==> src/rtl/cla_pipe_ov_pkg.sv <==
// rtl/cla_pipe_ov_pkg.sv - shared ALU adder defaults, op encoding and flag helper
package cla_pipe_ov_pkg;

   localparam int DEF_WIDTH   = 32;
   localparam int DEF_STAGE_W = 8;

   typedef enum logic {
      OP_ADD = 1'b0,
      OP_SUB = 1'b1
   } op_e;

   // Signed overflow: carry out of the MSB disagrees with carry into it.
   function automatic logic ov_flag(input logic co, input logic c_msb);
      return co ^ c_msb;
   endfunction

endpackage

==> src/rtl/cla_slice.sv <==
// rtl/cla_slice.sv - W-bit combinational carry-lookahead slice
module cla_slice #(
   parameter int W = 8
) (
   input  logic [W-1:0] a,
   input  logic [W-1:0] b,
   input  logic         ci,
   output logic [W-1:0] s,
   output logic         c_msb,
   output logic         co
);

   logic [W-1:0] g;
   logic [W-1:0] p;
   logic [W:0]   c;

   assign g = a & b;
   assign p = a ^ b;

   // Each carry is the flat OR of generate terms, each propagated by the
   // AND of the propagates above it, so no carry depends on another carry.
   always_comb begin
      logic acc;
      logic prod;
      acc  = 1'b0;
      prod = 1'b0;
      c    = '0;
      c[0] = ci;
      for (int i = 0; i < W; i++) begin
         acc  = g[i];
         prod = p[i];
         for (int k = i - 1; k >= 0; k--) begin
            acc  = acc | (prod & g[k]);
            prod = prod & p[k];
         end
         acc      = acc | (prod & ci);
         c[i + 1] = acc;
      end
   end

   assign s     = p ^ c[W-1:0];
   assign co    = c[W];
   assign c_msb = c[W-1];

endmodule

==> src/rtl/cla_pipe_ov.sv <==
// rtl/cla_pipe_ov.sv - pipelined carry-lookahead add/sub with carry, overflow and zero flags
module cla_pipe_ov
   import cla_pipe_ov_pkg::*;
#(
   parameter int WIDTH   = DEF_WIDTH,
   parameter int STAGE_W = DEF_STAGE_W
) (
   input  logic             clk,
   input  logic             reset,
   input  logic             i_valid,
   output logic             i_ready,
   input  logic [WIDTH-1:0] i_a,
   input  logic [WIDTH-1:0] i_b,
   input  logic             i_ci,
   input  logic             i_sub,
   output logic             o_valid,
   input  logic             o_ready,
   output logic [WIDTH-1:0] o_s,
   output logic             o_co,
   output logic             o_c_msb,
   output logic             o_ov,
   output logic             o_z
);

   localparam int NSTAGE = WIDTH / STAGE_W;
   localparam int LAST   = NSTAGE - 1;

   logic [WIDTH-1:0] a_q  [NSTAGE];
   logic [WIDTH-1:0] b_q  [NSTAGE];
   logic [WIDTH-1:0] s_q  [NSTAGE];
   logic             c_q  [NSTAGE];
   logic             cm_q [NSTAGE];
   logic             v_q  [NSTAGE];

   logic             advance;
   logic [WIDTH-1:0] b_cond;
   logic             c0;

   assign advance = !v_q[LAST] || o_ready;
   assign i_ready = advance;

   // Subtract is A + ~B + 1; the caller's carry-in is dropped in that case.
   assign b_cond = (op_e'(i_sub) == OP_SUB) ? ~i_b : i_b;
   assign c0     = (op_e'(i_sub) == OP_SUB) ? 1'b1 : i_ci;

   for (genvar j = 0; j < NSTAGE; j++) begin : g_stage
      logic [WIDTH-1:0]   a_in;
      logic [WIDTH-1:0]   b_in;
      logic [WIDTH-1:0]   s_in;
      logic               c_in;
      logic               v_in;
      logic [STAGE_W-1:0] sl_s;
      logic               sl_cm;
      logic               sl_co;
      logic [WIDTH-1:0]   s_next;

      if (j == 0) begin : g_first
         assign a_in = i_a;
         assign b_in = b_cond;
         assign s_in = '0;
         assign c_in = c0;
         assign v_in = i_valid;
      end else begin : g_next
         assign a_in = a_q[j-1];
         assign b_in = b_q[j-1];
         assign s_in = s_q[j-1];
         assign c_in = c_q[j-1];
         assign v_in = v_q[j-1];
      end

      cla_slice #(
         .W (STAGE_W)
      ) u_slice (
         .a     (a_in[j*STAGE_W +: STAGE_W]),
         .b     (b_in[j*STAGE_W +: STAGE_W]),
         .ci    (c_in),
         .s     (sl_s),
         .c_msb (sl_cm),
         .co    (sl_co)
      );

      always_comb begin
         s_next                         = s_in;
         s_next[j*STAGE_W +: STAGE_W]   = sl_s;
      end

      // Data only loads with a valid beat, so bubbles never carry X forward.
      always_ff @(posedge clk or posedge reset) begin
         if (reset) begin
            v_q[j]  <= 1'b0;
            a_q[j]  <= '0;
            b_q[j]  <= '0;
            s_q[j]  <= '0;
            c_q[j]  <= 1'b0;
            cm_q[j] <= 1'b0;
         end else if (advance) begin
            v_q[j] <= v_in;
            if (v_in) begin
               a_q[j]  <= a_in;
               b_q[j]  <= b_in;
               s_q[j]  <= s_next;
               c_q[j]  <= sl_co;
               cm_q[j] <= sl_cm;
            end
         end
      end
   end

   assign o_valid = v_q[LAST];
   assign o_s     = s_q[LAST];
   assign o_co    = c_q[LAST];
   assign o_c_msb = cm_q[LAST];
   assign o_ov    = ov_flag(c_q[LAST], cm_q[LAST]);
   assign o_z     = ~|s_q[LAST];

endmodule

==> config.mk <==
export PLATFORM = asap7
export DESIGN_NAME = cla_pipe_ov
export DESIGN_NICKNAME = d
export VERILOG_FILES = /design/src/rtl/cla_pipe_ov_pkg.sv /design/src/rtl/cla_slice.sv /design/src/rtl/cla_pipe_ov.sv
export SDC_FILE = /design/constraint.sdc
export NUM_CORES = 1
export LEC_CHECK = 0
export BUFFER_PORTS_ARGS = -buffer_cell BUFx2_ASAP7_75t_R
export CORE_ASPECT_RATIO = 0.5
export CORE_MARGIN = 1.2
export CORE_UTILIZATION = 50
export CORNER = BC
export DETAILED_ROUTE_END_ITERATION = 8
export PLACE_DENSITY = 0.77
export SYNTH_ARGS = -nofsm -noshare
export SYNTH_HDL_FRONTEND = slang
export SYNTH_SLANG_ARGS = --single-unit
==> constraint.sdc <==
# times in ps, capacitances in fF
create_clock -name clk -period 500 [get_ports clk]
set_input_delay 25 -clock clk [delete_from_list [all_inputs] [get_ports clk]]
set_output_delay 25 -clock clk [all_outputs]
set_load 10 [all_outputs]
-- Yosys cells after proc, flatten, opt, wreduce, memory -nomap -nowiden
Cells that the tools add are included.
- register bits after elaboration: 281
- output and inout bits: 38
- word-level logic and storage cells: 443
- bitwise logic cells: 414
- reductions and logical operators: 8
- muxes and demuxes: 2
- operators by type and width (operator ; number):
    $and 1x1->1 ; 256
    $or 1x1->1 ; 144
    $xor 8x8->8 ; 8
    $and 8x8->8 ; 4
    $mux 32 ; 1
    $not 32->32 ; 1
    $reduce_or 32->1 ; 1
    $reduce_and 2->1 ; 4
    $logic_not 1->1 ; 2
    $logic_or 1x1->1 ; 1
    $mux 1 ; 1
    $xor 1x1->1 ; 1

-- Longest topological paths before layout
Gate-level depths: netlist (run 1).
- word-level depth: 12
- mapped depth: 9

-- Hierarchy
A second synthesis (run 1) with hierarchy kept.
- cells, all modules: 899
- area, all modules: 141.455 um^2
- modules (own cells, without submodules) (module ; area each (um^2) ; times used ; cells an instance):
    cla_pipe_ov ; 123.843 ; 1 ; 763
    cla_slice ; 4.403 ; 4 ; 34

-- Worst setup path before layout (run 1)
OpenSTA, ideal clock, no wires.
- path kind: reg2reg
- from: register a_q (netlist bit g_stage[2].a_in[19])
- to: register s_q (netlist bit g_stage[3].s_in[23])
- cell stages (with the launch flop): 10
- path slack: 262.9 ps
- arrival: 221.9 ps
- data required time: 484.8 ps
- path buffers: 0
- cell sequence: DFFASRHQNx1 > XOR2x2 > AO32x1 > AOI21x1 > MAJx2 > MAJx2 > INVx1 > FAx1 > AND2x2 > AOI21x1
- cells in the longest elaborated chain, start to end: 8
- elaborated cells between the ends (all ways): 17
- RTL lines (element ; line ; source):
    start: declaration ; cla_pipe_ov.sv:28 ; logic [WIDTH-1:0] a_q [NSTAGE];
    start signal: indexed assignment ; cla_pipe_ov.sv:99 ; a_q[j] <= a_in;
    $and 8x8->8 / $xor 8x8->8 (equally long branches) ; cla_slice.sv:17, cla_slice.sv:18 ;
    $and 1x1->1 (on tied branches) ; cla_slice.sv:33, cla_slice.sv:34 ;
    $or 1x1->1, or another cell as far along (3 in series) ; cla_slice.sv:33 ; acc = acc | (prod & g[k]);
    $or 1x1->1 / $and 1x1->1 (equally long branches) ; cla_slice.sv:33, cla_slice.sv:36 ;
    $or 1x1->1 * ; cla_slice.sv:36 ; acc = acc | (prod & ci);
    $xor 8x8->8 * ; cla_slice.sv:41 ; assign s = p ^ c[W-1:0];
    end signal: indexed assignment ; cla_pipe_ov.sv:101 ; s_q[j] <= s_next;
    end: declaration ; cla_pipe_ov.sv:30 ; logic [WIDTH-1:0] s_q [NSTAGE];
Mark *: on every way between the ends. The rest lies on a longest branch, timed or not.
A chain may end at the register's enable or synchronous reset.

-- Worst setup path in the final report (run 1)
- from: register v_q (netlist bit o_valid)
- to: register s_q (netlist bit g_stage[1].s_in[7])
- cells in the longest elaborated chain, start to end: 3
- RTL lines (element ; line ; source):
    start: declaration ; cla_pipe_ov.sv:33 ; logic v_q [NSTAGE];
    start signal: indexed assignment ; cla_pipe_ov.sv:97 ; v_q[j] <= v_in;
    $logic_not 1->1 ; cla_pipe_ov.sv:39 ; assign advance = !v_q[LAST] || o_ready;
    $logic_or 1x1->1 ; cla_pipe_ov.sv:39 ;
    $reduce_and 2->1 (no source line) ; -- ;
No other way between the ends.

==> flow_metrics.py, run 1 <==
metrics = {
    "yosys": {
        "synth_seq_cells": 185,
        "avgSynthCellArea_sq_um": 0.163,
        "yosysSeqAreaShare": 0.508,
        "synth-async-reset-ratio": 1.00,
        "netlist_area_sq_um": 138,
        "synth_ff_type": "DFFASRHQNx1",
        "synth_cells": 845,
        "netlist-cell-type-count": 37,
        "synth_warnings": 1,
    },
    "global_route": {
        "grt_overflow": 0,
        "grt_most_used_layer": "M2",
        "grt_use_m4": 0.0221,
        "grt_pass1_wl_microns": 4050,
        "grt_usage": 0.0862,
        "grtUsagem3": 0.156,
        "grt_start_max_net_pins": 91,
        "use_m2": 0.220,
        "grt_pass1_vias": 8010,
    },
    "pwr": {
        "total_leakage_power_nw": 90.7,
        "p_total_mw": 3.03,
        "switching_power_mw": 1.12,
        "ir_worst_vdd_v": 0.00752,
        "swShare": 0.368,
        "combPwrFrac": 0.427,
        "p_seq_frac": 0.376,
        "power.internal_mw": 1.92,
        "clock_power_share": 0.197,
        "cellPowerDensity_nw_per_um2": 18100,
    },
    "finish": {
        "final_cell_mix": "BUFx2, DFFASRHQNx1, TIEHIx1, OA21x2, NAND2x1",
        "num_antenna_cells": 0,
        "final_cell_area_sq_um": 167,
        "drive_above_1_share": 0.431,
        "fin_nets": 1291,
        "synthToLayoutAreaGrowth_pct": 21.3,
        "final_common_cell": "BUFx2",
    },
    "floorplanning": {
        "coreArea_sq_um": 266,
        "pin_count": 108,
        "die_area_sq_um": 366,
        "start_util": 0.519,
        "fp.dieW_microns": 25.9,
        "fp-row-count": 42,
        "die_h_microns": 14.2,
    },
    "route": {
        "vias": 8765,
        "postRouteAntennaNets": 0,
        "drc": 0,
        "wl_per_cell_microns": 1.92,
        "first_pass_iters": 4,
        "routed_wl_microns": 2500,
        "via_per_inst": 6.73,
        "drt_first_iter_violations": 274,
    },
    "critical_path": {
        "required_ps": 545,
        "r2r_cells": 7,
        "worstPathMaxFanout": 49,
        "arrival_ps": 331,
        "critical_path_class": "flop to flop",
        "endpoint_kind": "flop",
        "crit_path_start_kind": "flop",
    },
    "timing": {
        "drv_slew": 0,
        "finalWorstSetupSlack_ps": 213,
        "final_hold_viol_count": 0,
        "fin_skew_ps": 7.19,
        "finalSetupTns_ps": 0,
        "tightest_slew_ps": 243,
        "period_share": 0.573,
        "hold_ws_ps": 0.767,
        "slew_headroom": 0.242,
        "min_period_ps": 287,
        "setup_viol": 0,
        "rsz0062_at_grt": "false",
        "fmax_ghz": 3.49,
    },
    "clock_tree": {
        "cts_max_level": 4,
        "clkSinkCount": 185,
        "clock_latency_ps": 62,
        "cts_tree": "done",
        "postCtsSetupBuffers": 0,
        "clk_pin_slew_ps": 11,
        "cts_made_buffers": 17,
        "clockBufferDepth": 2,
        "cts-root-buf": "BUFx8",
    },
    "status": {
        "status": "finished, final reports clean",
    },
    "hold_path": {
        "worstHoldPathCells": 4,
        "hold_path.class": "input port to flop",
    },
    "placement": {
        "place_worst_setup_slack_ps": 214,
        "placedInstanceArea_sq_um": 154,
        "port_buffers": 107,
        "routabilityCongestion": 0.592,
        "dp_hpwl_microns": 1850,
    },
    "run": {
        "cap_violations": 0,
    },
}
what timing repair did:
item                      4_1_cts  5_1_grt
resized for setup               0        0
hold endpoints to repair      101        2
hold buffers                   86        2
synthesized netlist by cell type (12+ instances only):
master	count	area, sq um
AND2x2	83	7.26
AO21x1	12	1.05
AOI21x1	76	8.86
BUFx2	40	2.92
DFFASRHQNx1	185	70.1
FAx1	13	2.65
INVx1	58	2.54
MAJx2	13	1.71
NAND2x1	100	8.75
NOR2x1	18	1.57
OA21x2	102	10.4
XNOR2x2	28	4.49
XOR2x2	44	7.06
power groups by stage:
stage               combinational [mW]  clock, mW  sequential (mW)
global route                      1.35      0.620             1.16
floorplan                         1.13          0             1.12
global placement                  1.26          0             1.15
CTS                               1.30      0.601             1.14
detailed placement                1.27          0             1.15
finish                            1.30      0.597             1.14
final timing paths:
kind	from	to	slack, ps
worst max-delay path	o_valid$_DFFE_PP0P_	g_stage[1].s_in[7]$_DFFE_PP0P_	213
worst min-delay path	i_a[7]	g_stage[1].c_in$_DFFE_PP0P_	0.8
worst max register to register	o_valid$_DFFE_PP0P_	g_stage[1].s_in[7]$_DFFE_PP0P_	213
worst min register to register	g_stage[2].s_in[1]$_DFFE_PP0P_	g_stage[2].s_in[1]$_DFFE_PP0P_	39
max in group asynchronous	reset	g_stage[1].b_in[15]$_DFFE_PP0P_	356
min in group asynchronous	reset	o_s[2]$_DFFE_PP0P_	11
cell families after synthesis:
kind of cell	count (synthesis)	synth area share
other	1	0.000317
and+or+nand+nor	243	0.158
AOI/OAI and AO/OA	214	0.173
xor gates and xnor gates	76	0.0887
adders and majority gates	26	0.0316
DFF	185	0.508
buffers and inverters	100	0.0406
state kept, by name, indices dropped and copies added (netlist names):
name,count
g_stage.v_in,3
o_s,32
o_valid,1
g_stage.b_in,48
g_stage.c_in,3
g_stage.a_in,48
o_c_msb,1
o_co,1
g_stage.s_in,48
area by class of cell:
cell class                 count  area, sq um
clock buffer                  24         6.50
clock inverter                 5        0.423
fill                        1280         98.3
inverter                      59         2.62
multi-input combinational    559         62.3
sequential                   185         70.1
tap                           84         2.45
tie                          185         8.09
timing repair buffer         201         14.9
layer usage:
layer | vias up | wire (microns)
M7 | - | 0
M6 | 0 | 0
M5 | 0 | 108
M4 | 103 | 248
M3 | 519 | 1140
M2 | 4889 | 1010
M1 | 3254 | -
per-stage QoR:
stage,instances,utilization
after detailed placement,1185,0.580
after global placement,1185,0.580
after CTS,1300,0.629
after global routing,1302,0.630
after floorplan,1029,-
final,1302,0.630
critical path: stages, from the launching register on:
cell,delay [ps]
DFFASRHQNx1,44
NOR2x1,36
INVx2,26
NAND2x2,67
BUFx6f,44
OR3x1,18
AOI211x1,10
NOR3x1,11
Power figures use the tool's default switching activity.
==> run 2: changes to the inputs <==
==> constraint.sdc (replaced) <==
# times in ps, capacitances in fF
create_clock -name clk -period 280 [get_ports clk]
set_input_delay 14 -clock clk [delete_from_list [all_inputs] [get_ports clk]]
set_output_delay 14 -clock clk [all_outputs]
set_load 10 [all_outputs]
==> run 2 against run 1 <==
Compared with the run above: fmax increased by 15%; total power increased by 80%; combinational power increased by 83%; flip-flop and latch count unchanged; core utilization increased by 1.8 points; sequential share of layout area decreased by 1.2 points; register-to-register slack got worse by 180 ps; critical path depth increased by 2; global-route usage increased by 0.39 points; die area unchanged; largest cell class unchanged; largest power group unchanged.
==> flow_metrics.py, run 2 (same netlist as run 1, synthesis figures left out) <==
metrics = {
    "timing": {
        "slew_headroom": 0.504,
        "finalWorstSetupSlack_ps": 30.6,
        "rsz0062_at_grt": "false",
        "finalSetupTns_ps": 0,
        "tightest_slew_ps": 159,
        "drv_slew": 0,
        "min_period_ps": 249,
        "fin_skew_ps": 6.24,
        "period_share": 0.891,
        "fmax_ghz": 4.01,
        "final_hold_viol_count": 0,
        "setup_viol": 0,
    },
    "hold_path": {
        "hold_path.class": "input port to flop",
        "worstHoldPathCells": 5,
    },
    "placement": {
        "place_worst_setup_slack_ps": 36.5,
        "port_buffers": 107,
        "routabilityCongestion": 0.553,
        "placed_cells": 1199,
        "dp_hpwl_microns": 1910,
    },
    "finish": {
        "final_cell_mix": "BUFx2, DFFASRHQNx1, TIEHIx1, OA21x2, NAND2x1",
        "final_common_cell": "BUFx2",
        "fill_cells": 1220,
        "synthToLayoutAreaGrowth_pct": 24.8,
        "drive_above_1_share": 0.460,
        "num_antenna_cells": 0,
        "seq_area_sq_um": 70.1,
        "multiInputGateArea_sq_um": 62.3,
        "fin_nets": 1354,
        "finalNonFillerCells": 1368,
    },
    "clock_tree": {
        "cts_tree": "done",
        "cts_made_buffers": 17,
        "clk_pin_slew_ps": 10,
        "cts_max_level": 4,
        "clockBufferDepth": 2,
        "clock_latency_ps": 61,
        "clkSinkCount": 185,
        "cts-root-buf": "BUFx8",
        "ctsResizeCount": 0,
    },
    "global_route": {
        "grt_pass1_vias": 8555,
        "grt_usage": 0.0901,
        "grt_overflow": 0,
        "grt_pass1_wl_microns": 4240,
        "grt_start_max_net_pins": 77,
    },
    "critical_path": {
        "required_ps": 323,
        "path_delay_family": "adder cells",
        "critical_path_class": "flop to flop",
        "crit_path_top_delay_cell": "DFFASRHQNx1",
        "crit_buf_inv": 1,
        "crit_path_max_incr_delay_ps": 56,
        "path_depth": 9,
        "endpoint_kind": "flop",
        "arrival_ps": 293,
        "crit_chain": "XOR2x2 > AO32x1 > AOI21x1 > MAJx2 > MAJx2 > INVx1 > FAx1 > AND2x2 > AOI21x1",
        "crit_path_start_kind": "flop",
        "r2r_cells": 9,
        "worstPathMaxFanout": 4,
        "r2r_slack_ps": 31,
    },
    "floorplanning": {
        "pin_count": 108,
        "start_util": 0.519,
        "die_h_microns": 14.2,
        "fp.dieW_microns": 25.9,
        "die_area_sq_um": 366,
        "coreArea_sq_um": 266,
        "fp-row-count": 42,
    },
    "route": {
        "drc": 0,
        "first_pass_iters": 3,
        "wl_per_cell_microns": 1.93,
        "postRouteAntennaNets": 0,
        "via_per_inst": 6.64,
        "route.m3.wl_microns": 1260,
        "wl_m4_microns": 247,
        "drt_first_iter_violations": 270,
        "vias": 9077,
        "wl_m2_microns": 1020,
        "routed_wl_microns": 2640,
    },
    "pwr": {
        "ir_worst_vdd_v": 0.0107,
        "total_leakage_power_nw": 94.0,
        "cellPowerDensity_nw_per_um2": 31700,
        "p_total_mw": 5.46,
    },
    "status": {
        "status": "finished, final reports clean",
    },
    "run": {
        "cap_violations": 0,
    },
}
==> run 2: cell count changes in the layout (fill, tap and decap cells not counted) <==
| cell | before | now |
|---|---|---|
| BUFx3 | 3 | 14 |
| INVx4 | 0 | 3 |
| BUFx2 | 197 | 246 |
| BUFx6f | 3 | 6 |
| INVx3 | 4 | 6 |
| BUFx12 | 3 | 1 |
==> run 2: power by group <==
group	leakage [nW]	switching (mW)	internal [mW]	total, mW
Combinational	64.5	1.22	1.16	2.38
Sequential	22.9	0.409	1.62	2.03
Clock	6.58	0.417	0.629	1.05
==> run 2: area by class of cell <==
cell class	instances	area share
flip-flops and latches	185	0.407
multi-input cells	559	0.361
repair buffers	264	0.115
tie cells	185	0.0470
clock buffers	22	0.0350
inverters	59	0.0153
well taps	84	0.0142
clock inverters	10	0.00474
==> run 2: repair_timing <==
item,CTS,global route
hold buffers,136,1
setup buffers,0,0
endpoints found under the hold margin,125,3
endpoints found under the setup margin,0,0
==> run 2: worst paths after layout <==
path,startpoint,end
min in group asynchronous,reset,o_s[1]$_DFFE_PP0P_
max in group asynchronous,reset,g_stage[2].v_in$_DFFE_PP0P_
worst min register to register,g_stage[2].s_in[4]$_DFFE_PP0P_,g_stage[2].s_in[4]$_DFFE_PP0P_
worst min-delay path,i_a[8],g_stage[1].a_in[8]$_DFFE_PP0P_
worst max-delay path,g_stage[2].a_in[20]$_DFFE_PP0P_,g_stage[3].s_in[23]$_DFFE_PP0P_
worst max register to register,g_stage[2].a_in[20]$_DFFE_PP0P_,g_stage[3].s_in[23]$_DFFE_PP0P_
==> run 2: worst min-delay path: cells and delay by family <==
family                 cells  cell delay [ps]
buffers and inverters      4               46
AO/OA/AOI/OAI              1               15
==> run 2: per-layer routing <==
layer / global-route usage / share of wire
M5: 0.0281 / 0.039
M6: 0 / 0
M7: 0 / 0
M2: 0.217 / 0.39
M3: 0.176 / 0.48
M4: 0.0224 / 0.094
==> run 2: through the flow <==
step,area [sq um],hold WS [ps],utilization
2_1_floorplan,146,16.9,-
4_1_cts,172,0.416,0.648
5_1_grt,172,2.19,0.648
6_report,172,2.80,0.648
3_3_place_gp,155,29.1,0.585
3_5_place_dp,155,29.1,0.585
